<file path="src/rtl/btn_event_pkg.sv">
// Shared definitions for the button event classifier: state encoding and
// default tick constants for a 100 MHz system clock.
package btn_event_pkg;

  typedef enum logic [1:0] {
    ST_IDLE = 2'd0,
    ST_HELD = 2'd1,
    ST_LONG = 2'd2,
    ST_GAP  = 2'd3
  } state_t;

  localparam int DEF_CW           = 26;
  localparam int DEF_LONG_TICKS   = 50_000_000;  // 500 ms
  localparam int DEF_GAP_TICKS    = 25_000_000;  // 250 ms
  localparam int DEF_REPEAT_TICKS = 10_000_000;  // 100 ms

endpackage : btn_event_pkg

</file>
<file path="src/rtl/btn_tick_timer.sv">
// Clearable saturating up-counter with a terminal-match flag against a
// runtime limit. The count sticks at all-ones instead of wrapping.
module btn_tick_timer #(
  parameter int CW = 26
) (
  input  logic          clk_i,
  input  logic          rst_i,
  input  logic          clr_i,
  input  logic [CW-1:0] limit_i,
  output logic          tc_o
);

  logic [CW-1:0] cnt_q;
  logic [CW-1:0] cnt_d;

  // Next count: clear has priority, otherwise increment until saturated.
  always_comb begin
    cnt_d = cnt_q;
    if (clr_i) begin
      cnt_d = '0;
    end else if (cnt_q != {CW{1'b1}}) begin
      cnt_d = cnt_q + {{(CW-1){1'b0}}, 1'b1};
    end else begin
      cnt_d = cnt_q;
    end
  end

  // Count register with asynchronous reset.
  always_ff @(posedge clk_i or posedge rst_i) begin
    if (rst_i) begin
      cnt_q <= '0;
    end else begin
      cnt_q <= cnt_d;
    end
  end

  assign tc_o = (cnt_q == limit_i);

endmodule : btn_tick_timer

</file>
<file path="src/rtl/btn_event.sv">
// Button event classifier: turns a clean button level into one-cycle
// press / release / click / double / long pulses (all registered).
// Optional auto-repeat in the long-hold state is enabled by defining the
// macro BTNEV_REPEAT_EN; without it o_repeat is tied low.
module btn_event
  import btn_event_pkg::*;
#(
  parameter int CW           = DEF_CW,
  parameter int LONG_TICKS   = DEF_LONG_TICKS,
  parameter int GAP_TICKS    = DEF_GAP_TICKS,
  parameter int REPEAT_TICKS = DEF_REPEAT_TICKS
) (
  input  logic i_clk,
  input  logic i_reset,
  input  logic i_btn,
  output logic o_press,
  output logic o_release,
  output logic o_click,
  output logic o_double,
  output logic o_long,
  output logic o_repeat,
  output logic o_busy
);

  // Terminal values: the counter reads N-1 on the edge where N cycles elapsed.
  localparam logic [CW-1:0] LONG_LIM = CW'(LONG_TICKS - 1);
  localparam logic [CW-1:0] GAP_LIM  = CW'(GAP_TICKS - 1);

  state_t state_q, state_d;
  logic   second_q, second_d;
  logic   press_q, press_d;
  logic   release_q, release_d;
  logic   click_q, click_d;
  logic   double_q, double_d;
  logic   long_q, long_d;
  logic   repeat_q, repeat_d;
  logic   busy_q;
  logic   cnt_clr_s;
  logic   cnt_tc_s;
  logic [CW-1:0] cnt_lim_s;

  // The main timer compares against whichever limit the current state uses.
  assign cnt_lim_s = (state_q == ST_GAP) ? GAP_LIM : LONG_LIM;
  assign cnt_clr_s = (state_d != state_q);

  btn_tick_timer #(.CW(CW)) u_main_timer (
    .clk_i   (i_clk),
    .rst_i   (i_reset),
    .clr_i   (cnt_clr_s),
    .limit_i (cnt_lim_s),
    .tc_o    (cnt_tc_s)
  );

`ifdef BTNEV_REPEAT_EN
  localparam logic [CW-1:0] REPEAT_LIM = CW'(REPEAT_TICKS - 1);

  logic rpt_clr_s;
  logic rpt_tc_s;

  // Repeat timer idles at zero outside LONG and restarts after each pulse.
  assign rpt_clr_s = (state_q != ST_LONG) || repeat_d;

  btn_tick_timer #(.CW(CW)) u_repeat_timer (
    .clk_i   (i_clk),
    .rst_i   (i_reset),
    .clr_i   (rpt_clr_s),
    .limit_i (REPEAT_LIM),
    .tc_o    (rpt_tc_s)
  );

  // Repeat fires only while still held, so a release cycle never repeats.
  always_comb begin
    repeat_d = (state_q == ST_LONG) && i_btn && rpt_tc_s;
  end
`else
  // Auto-repeat disabled: the output stays low.
  always_comb begin
    repeat_d = 1'b0;
  end
`endif

  // Next-state and pulse decode; release beats long, press beats gap timeout.
  always_comb begin
    state_d   = state_q;
    second_d  = second_q;
    press_d   = 1'b0;
    release_d = 1'b0;
    click_d   = 1'b0;
    double_d  = 1'b0;
    long_d    = 1'b0;
    case (state_q)
      ST_IDLE: begin
        if (i_btn) begin
          state_d  = ST_HELD;
          press_d  = 1'b1;
          second_d = 1'b0;
        end else begin
          state_d  = ST_IDLE;
        end
      end
      ST_HELD: begin
        if (!i_btn) begin
          release_d = 1'b1;
          if (second_q) begin
            state_d  = ST_IDLE;
            double_d = 1'b1;
          end else begin
            state_d  = ST_GAP;
          end
        end else if (cnt_tc_s) begin
          state_d  = ST_LONG;
          long_d   = 1'b1;
          second_d = 1'b0;
        end else begin
          state_d  = ST_HELD;
        end
      end
      ST_LONG: begin
        if (!i_btn) begin
          state_d   = ST_IDLE;
          release_d = 1'b1;
        end else begin
          state_d   = ST_LONG;
        end
      end
      ST_GAP: begin
        if (i_btn) begin
          state_d  = ST_HELD;
          press_d  = 1'b1;
          second_d = 1'b1;
        end else if (cnt_tc_s) begin
          state_d  = ST_IDLE;
          click_d  = 1'b1;
        end else begin
          state_d  = ST_GAP;
        end
      end
      default: begin
        state_d  = ST_IDLE;
        second_d = 1'b0;
      end
    endcase
  end

  // State, second-press flag and all output registers.
  always_ff @(posedge i_clk or posedge i_reset) begin
    if (i_reset) begin
      state_q   <= ST_IDLE;
      second_q  <= 1'b0;
      press_q   <= 1'b0;
      release_q <= 1'b0;
      click_q   <= 1'b0;
      double_q  <= 1'b0;
      long_q    <= 1'b0;
      repeat_q  <= 1'b0;
      busy_q    <= 1'b0;
    end else begin
      state_q   <= state_d;
      second_q  <= second_d;
      press_q   <= press_d;
      release_q <= release_d;
      click_q   <= click_d;
      double_q  <= double_d;
      long_q    <= long_d;
      repeat_q  <= repeat_d;
      busy_q    <= (state_d != ST_IDLE);
    end
  end

  assign o_press   = press_q;
  assign o_release = release_q;
  assign o_click   = click_q;
  assign o_double  = double_q;
  assign o_long    = long_q;
  assign o_repeat  = repeat_q;
  assign o_busy    = busy_q;

endmodule : btn_event
</file>
<file path="config.mk">
export PLATFORM = asap7
export DESIGN_NAME = btn_event
export DESIGN_NICKNAME = d
export VERILOG_FILES = /design/src/rtl/btn_event_pkg.sv /design/src/rtl/btn_tick_timer.sv /design/src/rtl/btn_event.sv
export SDC_FILE = /design/constraint.sdc
export NUM_CORES = 1
export LEC_CHECK = 0
export BUFFER_PORTS_ARGS = -buffer_cell BUFx2_ASAP7_75t_R
export CORE_ASPECT_RATIO = 0.7
export CORE_UTILIZATION = 65
export CORNER = TC
export DETAILED_ROUTE_END_ITERATION = 10
export GPL_TIMING_DRIVEN = 0
export PLACE_DENSITY = 0.83
export SETUP_SLACK_MARGIN = 5.0
export SYNTH_ARGS = -nofsm -noshare
export SYNTH_HDL_FRONTEND = slang
export SYNTH_SLANG_ARGS = --single-unit
</file>
<file path="constraint.sdc">
# times in ps, capacitances in fF
create_clock -name i_clk -period 860 [get_ports i_clk]
set_input_delay 129 -clock i_clk [delete_from_list [all_inputs] [get_ports i_clk]]
set_output_delay 129 -clock i_clk [all_outputs]
set_load 10 [all_outputs]
</file>
==> results of run 1 <==
==> metal layers <==
layer	up-vias	global-route usage	part of all wire
M6	0	0	0
M4	9	0.02304	0.084
M5	0	0.01557	0.011
M3	122	0.1561	0.49
M1	715	-	-
M7	-	0	0
M2	1053	0.2000	0.41
==> kinds of logic after synthesis <==
kind of cell / share of synthesized area
xor gates and xnor gates: 0.05148
buffers and inverters: 0.05356
DFF: 0.4732
and+or+nand+nor: 0.3541
AOI/OAI and AO/OA: 0.06448
other: 0.003120
==> flip-flops by register name, indices dropped and copies added, names as in the netlist <==
name                flops
u_main_timer.cnt_q     26
state_q                 2
o_busy                  1
o_click                 1
o_double                1
o_long                  1
o_press                 1
o_release               1
second_q                1
==> metrics by stage <==
step	power (mW)	worst slack (ps)	cells	util	cell area [um2]
finish	0.1222	484.8	280	0.7535	31.64
global route	0.1263	478.9	280	0.7535	31.64
CTS	0.1224	486.6	280	0.7535	31.64
detailed placement	0.1018	496.2	274	0.7431	31.20
global placement	0.1005	499.1	274	0.7431	31.20
floorplan	0.09357	509.4	227	-	29.52
==> where the power goes <==
group	leakage (nW)	internal (mW)	total, mW	switching (mW)
Sequential	5.15	0.0394	0.0442	0.00481
Clock	0.409	0.00710	0.0210	0.0139
Combinational	15.1	0.0199	0.0570	0.0371
==> cell usage after synthesis (all sizes together) <==
library cell,n
TIEHI,1
OR3,22
NOR2,7
NAND2,17
AO21,3
OA21,2
OR5,4
AND2,10
AOI211,1
AOI21,1
XOR2,6
OR2,7
INV,16
BUF,10
XNOR2,3
AND3,19
NOR3,4
OAI21,5
DFFASRHQN,35
OR4,14
TIELO,1
OA211,4
NAND3,1
==> worst max-delay path, cell delays in order (launching register included) <==
cell and delay [ps]:
DFFASRHQNx1 80, OR4x1 55, OR5x1 63, OR3x1 36
BUFx6f 23, OR4x1 44, XOR2x2 37, AND2x4 18
==> layout by cell type, fill, tap and decap left out, types with 2 or more instances in the layout <==
cell type	instances
OR2x2	7
NAND2x1	17
INVx1	16
XOR2x2	6
NOR2x1	7
AND3x1	19
OAI21x1	5
OA211x2	4
DFFASRHQNx1	35
OR4x1	14
TIEHIx1	35
BUFx2	22
OR3x1	22
AND2x2	9
XNOR2x2	3
OA21x2	2
AO21x1	3
NOR3x1	4
OR5x1	4
==> worst max path at each step <==
stage	from	endpoint	slack, ps
after floorplan	u_main_timer.cnt_q[0]$_DFFE_PP0P_	u_main_timer.cnt_q[24]$_DFFE_PP0P_	509
after global placement	u_main_timer.cnt_q[0]$_DFFE_PP0P_	u_main_timer.cnt_q[24]$_DFFE_PP0P_	499
after detailed placement	u_main_timer.cnt_q[0]$_DFFE_PP0P_	u_main_timer.cnt_q[24]$_DFFE_PP0P_	496
after CTS	u_main_timer.cnt_q[0]$_DFFE_PP0P_	u_main_timer.cnt_q[24]$_DFFE_PP0P_	487
after global routing	u_main_timer.cnt_q[0]$_DFFE_PP0P_	u_main_timer.cnt_q[24]$_DFFE_PP0P_	479
final	u_main_timer.cnt_q[0]$_DFFE_PP0P_	u_main_timer.cnt_q[24]$_DFFE_PP0P_	485
==> final cells by class <==
cell class	instances	area share
Multi-Input combinational cell	130	0.4166
Tie cell	36	0.04977
Timing Repair Buffer	7	0.01613
Tap cell	40	0.03687
Sequential cell	35	0.4194
Buffer	10	0.02535
Inverter	16	0.02212
Clock buffer	6	0.01382
==> flow_summary_export.csv, run 1 <==
group,metric,value,unit
run_status,status,"finished, final reports clean",
clock_tree,postCtsSetupRepairBufs,0,
clock_tree,clock-sinks,35,
timing,fin_crit_sh,0.4363,
routing,dr_wl_m3,224,um
routing,finalWirelength,455,um
power,peakVddDrop,1.767,mV
logic_synthesis,syn_avg_cell_area,0.1453,um2
setup_path,cp.arrival,408,ps
floorplanning,io_pins,10,
routing,wl_m2,186,um
logic_synthesis,synth_cell_types,25,
hold_path,hold_end,"u_main_timer.cnt_q[3]$_DFFE_PP0P_",
final_layout,diodes,0,
clock_tree,cts.htree.levels,2,
timing,worst_pin_slew,283.8,ps
floorplanning,die-area,73.81,um2
routing,drc,0,
setup_path,cp-end-kind,"flop",
placed_design,port_buffers,7,
setup_path,worstPathMaxFanout,10,
setup_path,ff2ff_setup_slack,485,ps
logic_synthesis,synth_top_cell_area_share,0.4732,
floorplanning,rows,20,
routing,m4_length,38,um
timing,skew,4.583,ps
clock_tree,clock_latency,50,ps
final_layout,multiInputGateArea,13.18,um2
clock_tree,cts-root-buf,"BUFx2",
timing,rsz0062_at_grt,"no",
timing,finalMaxSlewViolations,0,
clock_tree,cts_resized,0,
clock_tree,postCtsHoldBufs,0,
timing,fin_tns_setup,0,ps
final_layout,area_growth,12.85,%
power,p_per_area,3864,nW/um2
floorplanning,placeableCoreArea,41.99,um2
clock_tree,numCtsBuffers,5,
global_routing,grt_pass1_vias,1703,
global_routing,grt_pass1_wl,782,um
timing,finalHoldViolations,0,
floorplanning,dieWidth,9.849,um
logic_synthesis,synth_top_cell_by_area,"DFFASRHQNx1",
timing,max_freq,2665,MHz
clock_tree,tritoncts,"built",
placed_design,globalplace.congestion,0.5438,
logic_synthesis,seq_area_frac_synth,0.4732,
routing,firstDrtPassIters,3,
hold_path,hold_path.class,"flop to flop",
setup_path,worst_r2r_endpoint,"u_main_timer.cnt_q[24]$_DFFE_PP0P_",
final_layout,drive_gt1_frac,0.2292,
setup_path,rr_worst_depth,7,
global_routing,grt_max_degree,36,
logic_synthesis,mappedNetlistArea,28.04,um2
final_layout,nets,244,
logic_synthesis,synthTopCellsByArea,"DFFASRHQNx1 (47%), OR3x1 (6.9%), AND3x1 (5.9%)",
hold_path,worstHoldPathCells,2,
setup_path,r2r_start,"u_main_timer.cnt_q[0]$_DFFE_PP0P_",
routing,vias,1899,
floorplanning,start_util,0.6677,
timing,fin_crit,375.2,ps
setup_path,criticalPathCategory,"flop to flop",
routing,viasPerCell,6.782,
timing,setup_viol,0,
final_layout,n_fill_cell,206,
global_routing,grt.overflow.total,0,
global_routing,grt_usage,0.08052,
setup_path,worst_setup_path_start_kind,"flop",
logic_synthesis,synth_warnings,1,
flow_run,drv_cap,0,
logic_synthesis,synthCells,193,
setup_path,cp.required,893,ps
placed_design,dp_hpwl,345.6,um
logic_synthesis,synth-seq-cells,35,
routing,wl_per_cell,1.625,um
power,p_leak,20.63,nW
hold_path,hp-start,"u_main_timer.cnt_q[3]$_DFFE_PP0P_",
timing,hold-worst-slack,71.82,ps
routing,ant_nets,0,
final_layout,register_area,13.27,um2
timing,slew_headroom,0.1131,
clock_tree,clk_pin_slew,29,ps
clock_tree,cts.path.max_buffers,2,
routing,drtIter0Drc,5,
floorplanning,die_height,7.494,um
Note: power is estimated with default switching activity, not from simulation.
==> inputs of run 2 (changes only) <==
Settings changed: CORE_UTILIZATION 65 to 55, PLACE_DENSITY 0.83 to 0.74.
Clock period 860 ps to 320 ps, I/O delays scaled along.
==> run 2 against run 1 <==
Against the previous run:
- the flow now finishes with violations (setup timing)
- sequential power grew to 2.6 times the previous value
- sequential share of layout area is 4.4 points lower
- clock skew hardly changed
- clock power grew to 3.8 times the previous value
- worst hold slack worse by 55 ps
- combinational power grew to 3.2 times the previous value
- core utilization is 1.9 points lower
- final cell count is 12% higher
- non-clock buffer count is 30 higher
- count of clock-buffer cells in the layout is 2 higher
==> flow_summary_export.csv, run 2 (synthesis gave the netlist of run 1 again) <==
group,metric,value,unit
global_routing,grt_pass1_vias,1828,
floorplanning,dieWidth,10.53,um
timing,fin_crit,335.8,ps
clock_tree,cts.path.max_buffers,2,
hold_path,hold_path.class,"primary input to asynchronous set/reset pin",
routing,finalWirelength,525,um
setup_path,slowest_delay,67,ps
routing,drtIter0Drc,56,
routing,firstDrtPassIters,4,
setup_path,cp_common_cell,"OR4x1",
setup_path,worst_r2r_endpoint,"u_main_timer.cnt_q[24]$_DFFE_PP0P_",
timing,max_freq,2978,MHz
clock_tree,tritoncts,"built",
clock_tree,cts.htree.levels,2,
power,p_total,377.2,uW
setup_path,worst_setup_path_start_kind,"flop",
setup_path,cp.arrival,371,ps
timing,setup_viol,10,
floorplanning,io_pins,10,
routing,m4_length,67,um
run_status,violations,"setup timing",
final_layout,top_regs,"u_main_timer.cnt_q: 26 flops, state_q: 2 flops",
final_layout,diodes,0,
clock_tree,clock_latency,51,ps
global_routing,grt_usage,0.07942,
global_routing,grt.overflow.total,0,
clock_tree,clock-sinks,35,
timing,fin_tns_setup,-54.17,ps
final_layout,largest_reg_flops,26,
global_routing,grt_max_degree,36,
placed_design,port_buffers,7,
timing,skew,4.544,ps
timing,worst_pin_slew,116.6,ps
setup_path,criticalPathCategory,"flop to flop",
routing,dr_wl_m3,253,um
clock_tree,clk_pin_slew,31,ps
final_layout,area_growth,26.00,%
flow_run,drv_cap,0,
floorplanning,placeableCoreArea,48.07,um2
setup_path,cp-end-kind,"flop",
setup_path,cp_cell_sequence,"OR4x1 > OR5x1 > OR3x1 > BUFx6f > OR4x1 > XOR2x2 > AND2x4",
setup_path,ff2ff_setup_slack,-16,ps
setup_path,path_buf_inv,1,
setup_path,crit_slowest_cell,"DFFASRHQNx1",
final_layout,drive_gt1_frac,0.3272,
timing,slew_headroom,0.6356,
routing,wl_per_cell,1.672,um
placed_design,dp_hpwl,344.4,um
timing,fin_crit_sh,1.049,
setup_path,cp.depth,7,
power,p_leak,28.12,nW
final_layout,largest-register,"u_main_timer.cnt_q",
final_layout,final_area,35.33,um2
timing,finalMaxSlewViolations,0,
clock_tree,numCtsBuffers,5,
routing,drc,0,
routing,viasPerCell,6.576,
timing,finalHoldViolations,0,
clock_tree,cts-root-buf,"BUFx2",
power,p_per_area,10680,nW/um2
setup_path,r2r_start,"u_main_timer.cnt_q[1]$_DFFE_PP0P_",
run_status,status,"finished, violations left",
floorplanning,die-area,83.98,um2
placed_design,dp_slack,-38.61,ps
power,peakVddDrop,6.237,mV
placed_design,dpl_cell_area,31.26,um2
final_layout,nets,274,
floorplanning,die_height,7.973,um
setup_path,cp.required,355,ps
setup_path,rr_worst_depth,7,
timing,rsz0062_at_grt,"yes",
global_routing,grt_pass1_wl,844,um
routing,top_layer_used,"M5",
floorplanning,start_util,0.5833,
setup_path,worstPathMaxFanout,4,
final_layout,final_cell_mix,"DFFASRHQNx1 (35), TIEHIx1 (35), BUFx3 (27)",
timing,setup_slack,-15.77,ps
routing,wl_m2,196,um
routing,vias,2065,
placed_design,globalplace.congestion,0.5319,
floorplanning,rows,21,
routing,ant_nets,0,
setup_path,cp_top_family,"simple AND/OR/NAND/NOR gates",
[run 2: changes by cell type in the layout (fill, tap and decap cells not counted), sizes merged]
cell,change
BUF,+32
[run 2: through the flow]
stage / util / cells / hold slack (ps)
2_1_floorplan: - / 227 / 67.85
3_3_place_gp: 0.6503 / 276 / 70.07
3_5_place_dp: 0.6503 / 276 / 72.06
4_1_cts: 0.7116 / 307 / 19.78
5_1_grt: 0.7349 / 314 / 17.93
6_report: 0.7349 / 314 / 17.22
[run 2: layout make-up]
class | count | area, um2
multi-input combinational | 130 | 13.37
timing repair buffer | 38 | 3.572
tap | 42 | 1.225
sequential | 35 | 13.27
buffer | 9 | 0.8311
inverter | 16 | 0.6998
clock buffer | 8 | 0.7873
fill | 251 | 12.74
tie | 36 | 1.575
[run 2: worst reg2reg max path: stages (launching register included)]
cell and delay [ps]:
DFFASRHQNx1 67, OR4x1 51, OR5x1 48, OR3x1 35
BUFx6f 20, OR4x1 43, XOR2x2 37, AND2x4 18
[run 2: timing repair]
| action | 4_1_cts | 5_1_grt |
|---|---|---|
| setup buffers | 23 | 6 |
| hold buffers | 0 | 0 |
| gates resized for setup | 2 | 8 |
| setup endpoints to repair | 25 | 26 |
| pin swaps | 18 | 11 |
| hold endpoints to repair | 0 | 0 |
[run 2: layer usage]
metal / GRT usage / vias up
M5: 0.01622 / 0
M4: 0.02266 / 16
M2: 0.1980 / 1141
M1: - / 777
M3: 0.1519 / 131
M7: 0 / -
M6: 0 / 0
[run 2: how the worst max path moves through the flow]
stage                                            startpoint                            endpoint  slack, ps
after floorplan           u_main_timer.cnt_q[0]$_DFFE_PP0P_  u_main_timer.cnt_q[24]$_DFFE_PP0P_        -25
after global placement    u_main_timer.cnt_q[0]$_DFFE_PP0P_  u_main_timer.cnt_q[24]$_DFFE_PP0P_        -37
after detailed placement  u_main_timer.cnt_q[0]$_DFFE_PP0P_  u_main_timer.cnt_q[24]$_DFFE_PP0P_        -39
after CTS                 u_main_timer.cnt_q[1]$_DFFE_PP0P_  u_main_timer.cnt_q[24]$_DFFE_PP0P_        -13
after global routing      u_main_timer.cnt_q[2]$_DFFE_PP0P_  u_main_timer.cnt_q[24]$_DFFE_PP0P_        -23
final                     u_main_timer.cnt_q[1]$_DFFE_PP0P_  u_main_timer.cnt_q[24]$_DFFE_PP0P_        -16
[run 2: report_power, final]
part	leakage (nW)	internal, mW	switching, mW
combinational	22.1	0.0727	0.108
sequential	5.15	0.106	0.0102
clock	0.887	0.0397	0.0406
total	28.1	0.218	0.159
==> inputs of run 3 (changes only) <==
Settings changed: CORE_MARGIN set to 1.5, SKIP_CTS_REPAIR_TIMING set to 1.
==> run 3 against run 2 <==
Against the previous run:
- the run still ends with setup timing unresolved
- first-iteration DRC count grew 14%
- via count grew 1.5%
- count of clock-buffer cells in the layout is the same
- non-clock buffer count shrank 3
- critical path type unchanged
- largest power group unchanged
==> flow_summary_export.csv, run 3 (synthesis gave the netlist of run 1 again) <==
group,metric,value,unit
run_status,status,"finished, violations left",
run_status,violations,"setup timing",
placed_design,globalplace.congestion,0.5599,
global_routing,grt_max_degree,36,
global_routing,grt_pass1_wl,790,um
timing,setup_viol,17,
final_layout,final_cell_mix,"DFFASRHQNx1 (35), TIEHIx1 (35), BUFx3 (28)",
hold_path,worstHoldPathCells,2,
setup_path,ff2ff_setup_slack,-21,ps
setup_path,rr_worst_depth,7,
final_layout,utilization,0.7200,
floorplanning,rows,21,
power,switching_share,0.4223,
floorplanning,die_height,8.973,um
clock_tree,clock-sinks,35,
clock_tree,clk_pin_slew,31,ps
hold_path,hp-start,"i_btn",
clock_tree,numCtsBuffers,5,
power,p_per_area,10780,nW/um2
hold_path,hold_end,"o_release$_DFF_PP0_",
timing,max_freq,2933,MHz
final_layout,diodes,0,
final_layout,largest-register,"u_main_timer.cnt_q",
routing,wl_per_cell,1.627,um
power,p_sw,157.6,uW
placed_design,dp_hpwl,352.7,um
final_layout,top_regs,"u_main_timer.cnt_q: 26 flops, state_q: 2 flops",
timing,fin_crit_sh,1.065,
clock_tree,cts-root-buf,"BUFx2",
final_layout,largest_reg_flops,26,
timing,setup_slack,-20.95,ps
routing,firstDrtPassIters,3,
setup_path,criticalPathCategory,"flop to flop",
final_layout,n_fill_cell,262,
timing,fin_tns_setup,-90.24,ps
power,p_total,373.2,uW
routing,viasPerCell,6.736,
flow_run,drv_cap,0,
routing,finalWirelength,506,um
floorplanning,dieWidth,11.53,um
setup_path,cp.arrival,380,ps
power,power_frac_comb,0.473,
final_layout,nets,271,
timing,skew,4.469,ps
floorplanning,start_util,0.5833,
routing,drc,0,
clock_tree,cts.path.max_buffers,2,
final_layout,drive_gt1_frac,0.3123,
floorplanning,die-area,103.5,um2
routing,ant_nets,0,
timing,finalMaxSlewViolations,0,
power,clockPowerShare,0.216,
clock_tree,tritoncts,"built",
clock_tree,cts.htree.levels,2,
setup_path,cp.required,359,ps
timing,slew_headroom,0.1064,
routing,vias,2095,
setup_path,worst_setup_path_start_kind,"flop",
setup_path,cp-end-kind,"flop",
setup_path,r2r_start,"u_main_timer.cnt_q[1]$_DFFE_PP0P_",
placed_design,port_buffers,7,
floorplanning,io_pins,10,
floorplanning,placeableCoreArea,48.07,um2
timing,worst_pin_slew,286.0,ps
clock_tree,clock_latency,51,ps
global_routing,grt.overflow.total,0,
setup_path,worstPathMaxFanout,6,
power,peakVddDrop,5.588,mV
routing,drtIter0Drc,64,
power,pwr-share-seq,0.311,
global_routing,grt_pass1_vias,1722,
setup_path,worst_r2r_endpoint,"u_main_timer.cnt_q[24]$_DFFE_PP0P_",
timing,rsz0062_at_grt,"yes",
final_layout,area_growth,23.45,%
timing,fin_crit,341.0,ps
power,p_int,215.6,uW
hold_path,hold_path.class,"primary input to flop",
power,p_leak,26.90,nW
global_routing,grt_usage,0.05773,
timing,finalHoldViolations,0,
[run 3: changes by cell type in the layout (fill, tap and decap cells not counted), sizes merged]
cell  previous run  this run
BUF             55        52
[run 3: power by group through the flow]
| stage | clock [mW] | sequential (mW) | combinational [mW] |
|---|---|---|---|
| 2_1_floorplan | 0 | 0.120 | 0.131 |
| 3_3_place_gp | 0 | 0.121 | 0.150 |
| 3_5_place_dp | 0 | 0.122 | 0.153 |
| 4_1_cts | 0.0808 | 0.118 | 0.153 |
| 5_1_grt | 0.0850 | 0.117 | 0.184 |
| 6_report | 0.0806 | 0.116 | 0.176 |
[run 3: through the flow]
stage	std cells	hold slack, ps	setup WS [ps]	instance area (um2)
after detailed placement	276	70.80	-39.35	31.26
after floorplan	227	67.85	-25.33	29.52
final	311	19.70	-20.95	34.61
after global placement	276	70.56	-37.73	31.26
after CTS	284	19.48	-43.28	32.05
after global routing	311	17.69	-24.37	34.61
[run 3: final cells by class]
| type | instances | area, um2 | area share |
|---|---|---|---|
| flip-flops and latches | 35 | 13.27 | 0.3833 |
| multi-input cells | 130 | 13.18 | 0.3808 |
| repair buffers | 34 | 2.901 | 0.08382 |
| tie cells | 36 | 1.575 | 0.04549 |
| well taps | 42 | 1.225 | 0.03538 |
| plain buffers | 10 | 0.9769 | 0.02822 |
| clock buffers | 8 | 0.7873 | 0.02275 |
| inverters | 16 | 0.6998 | 0.02022 |
[run 3: per-layer routing]
layer,share of wire,up-vias,routed length [um],global-route usage
M7,0,-,0,0
M6,0,0,0,0
M5,0.012,0,6,0.008714
M4,0.11,10,54,0.02027
M3,0.48,140,243,0.1123
M2,0.40,1174,201,0.1400
M1,-,771,-,-
[run 3: how the worst max path moves through the flow]
stage                                                 start                                 end  cells after the start
after floorplan           u_main_timer.cnt_q[0]$_DFFE_PP0P_  u_main_timer.cnt_q[24]$_DFFE_PP0P_                      7
after global placement    u_main_timer.cnt_q[0]$_DFFE_PP0P_  u_main_timer.cnt_q[24]$_DFFE_PP0P_                      7
final                     u_main_timer.cnt_q[1]$_DFFE_PP0P_  u_main_timer.cnt_q[24]$_DFFE_PP0P_                      7
after global routing      u_main_timer.cnt_q[2]$_DFFE_PP0P_  u_main_timer.cnt_q[24]$_DFFE_PP0P_                      7
after CTS                 u_main_timer.cnt_q[0]$_DFFE_PP0P_  u_main_timer.cnt_q[24]$_DFFE_PP0P_                      7
after detailed placement  u_main_timer.cnt_q[0]$_DFFE_PP0P_  u_main_timer.cnt_q[24]$_DFFE_PP0P_                      7
[run 3: critical path: stages (launching register included)]
cell,delay [ps]
DFFASRHQNx1,71
OR4x1,54
OR5x1,49
OR3x1,34
BUFx6f,21
OR4x1,43
XOR2x2,37
AND2x4,18
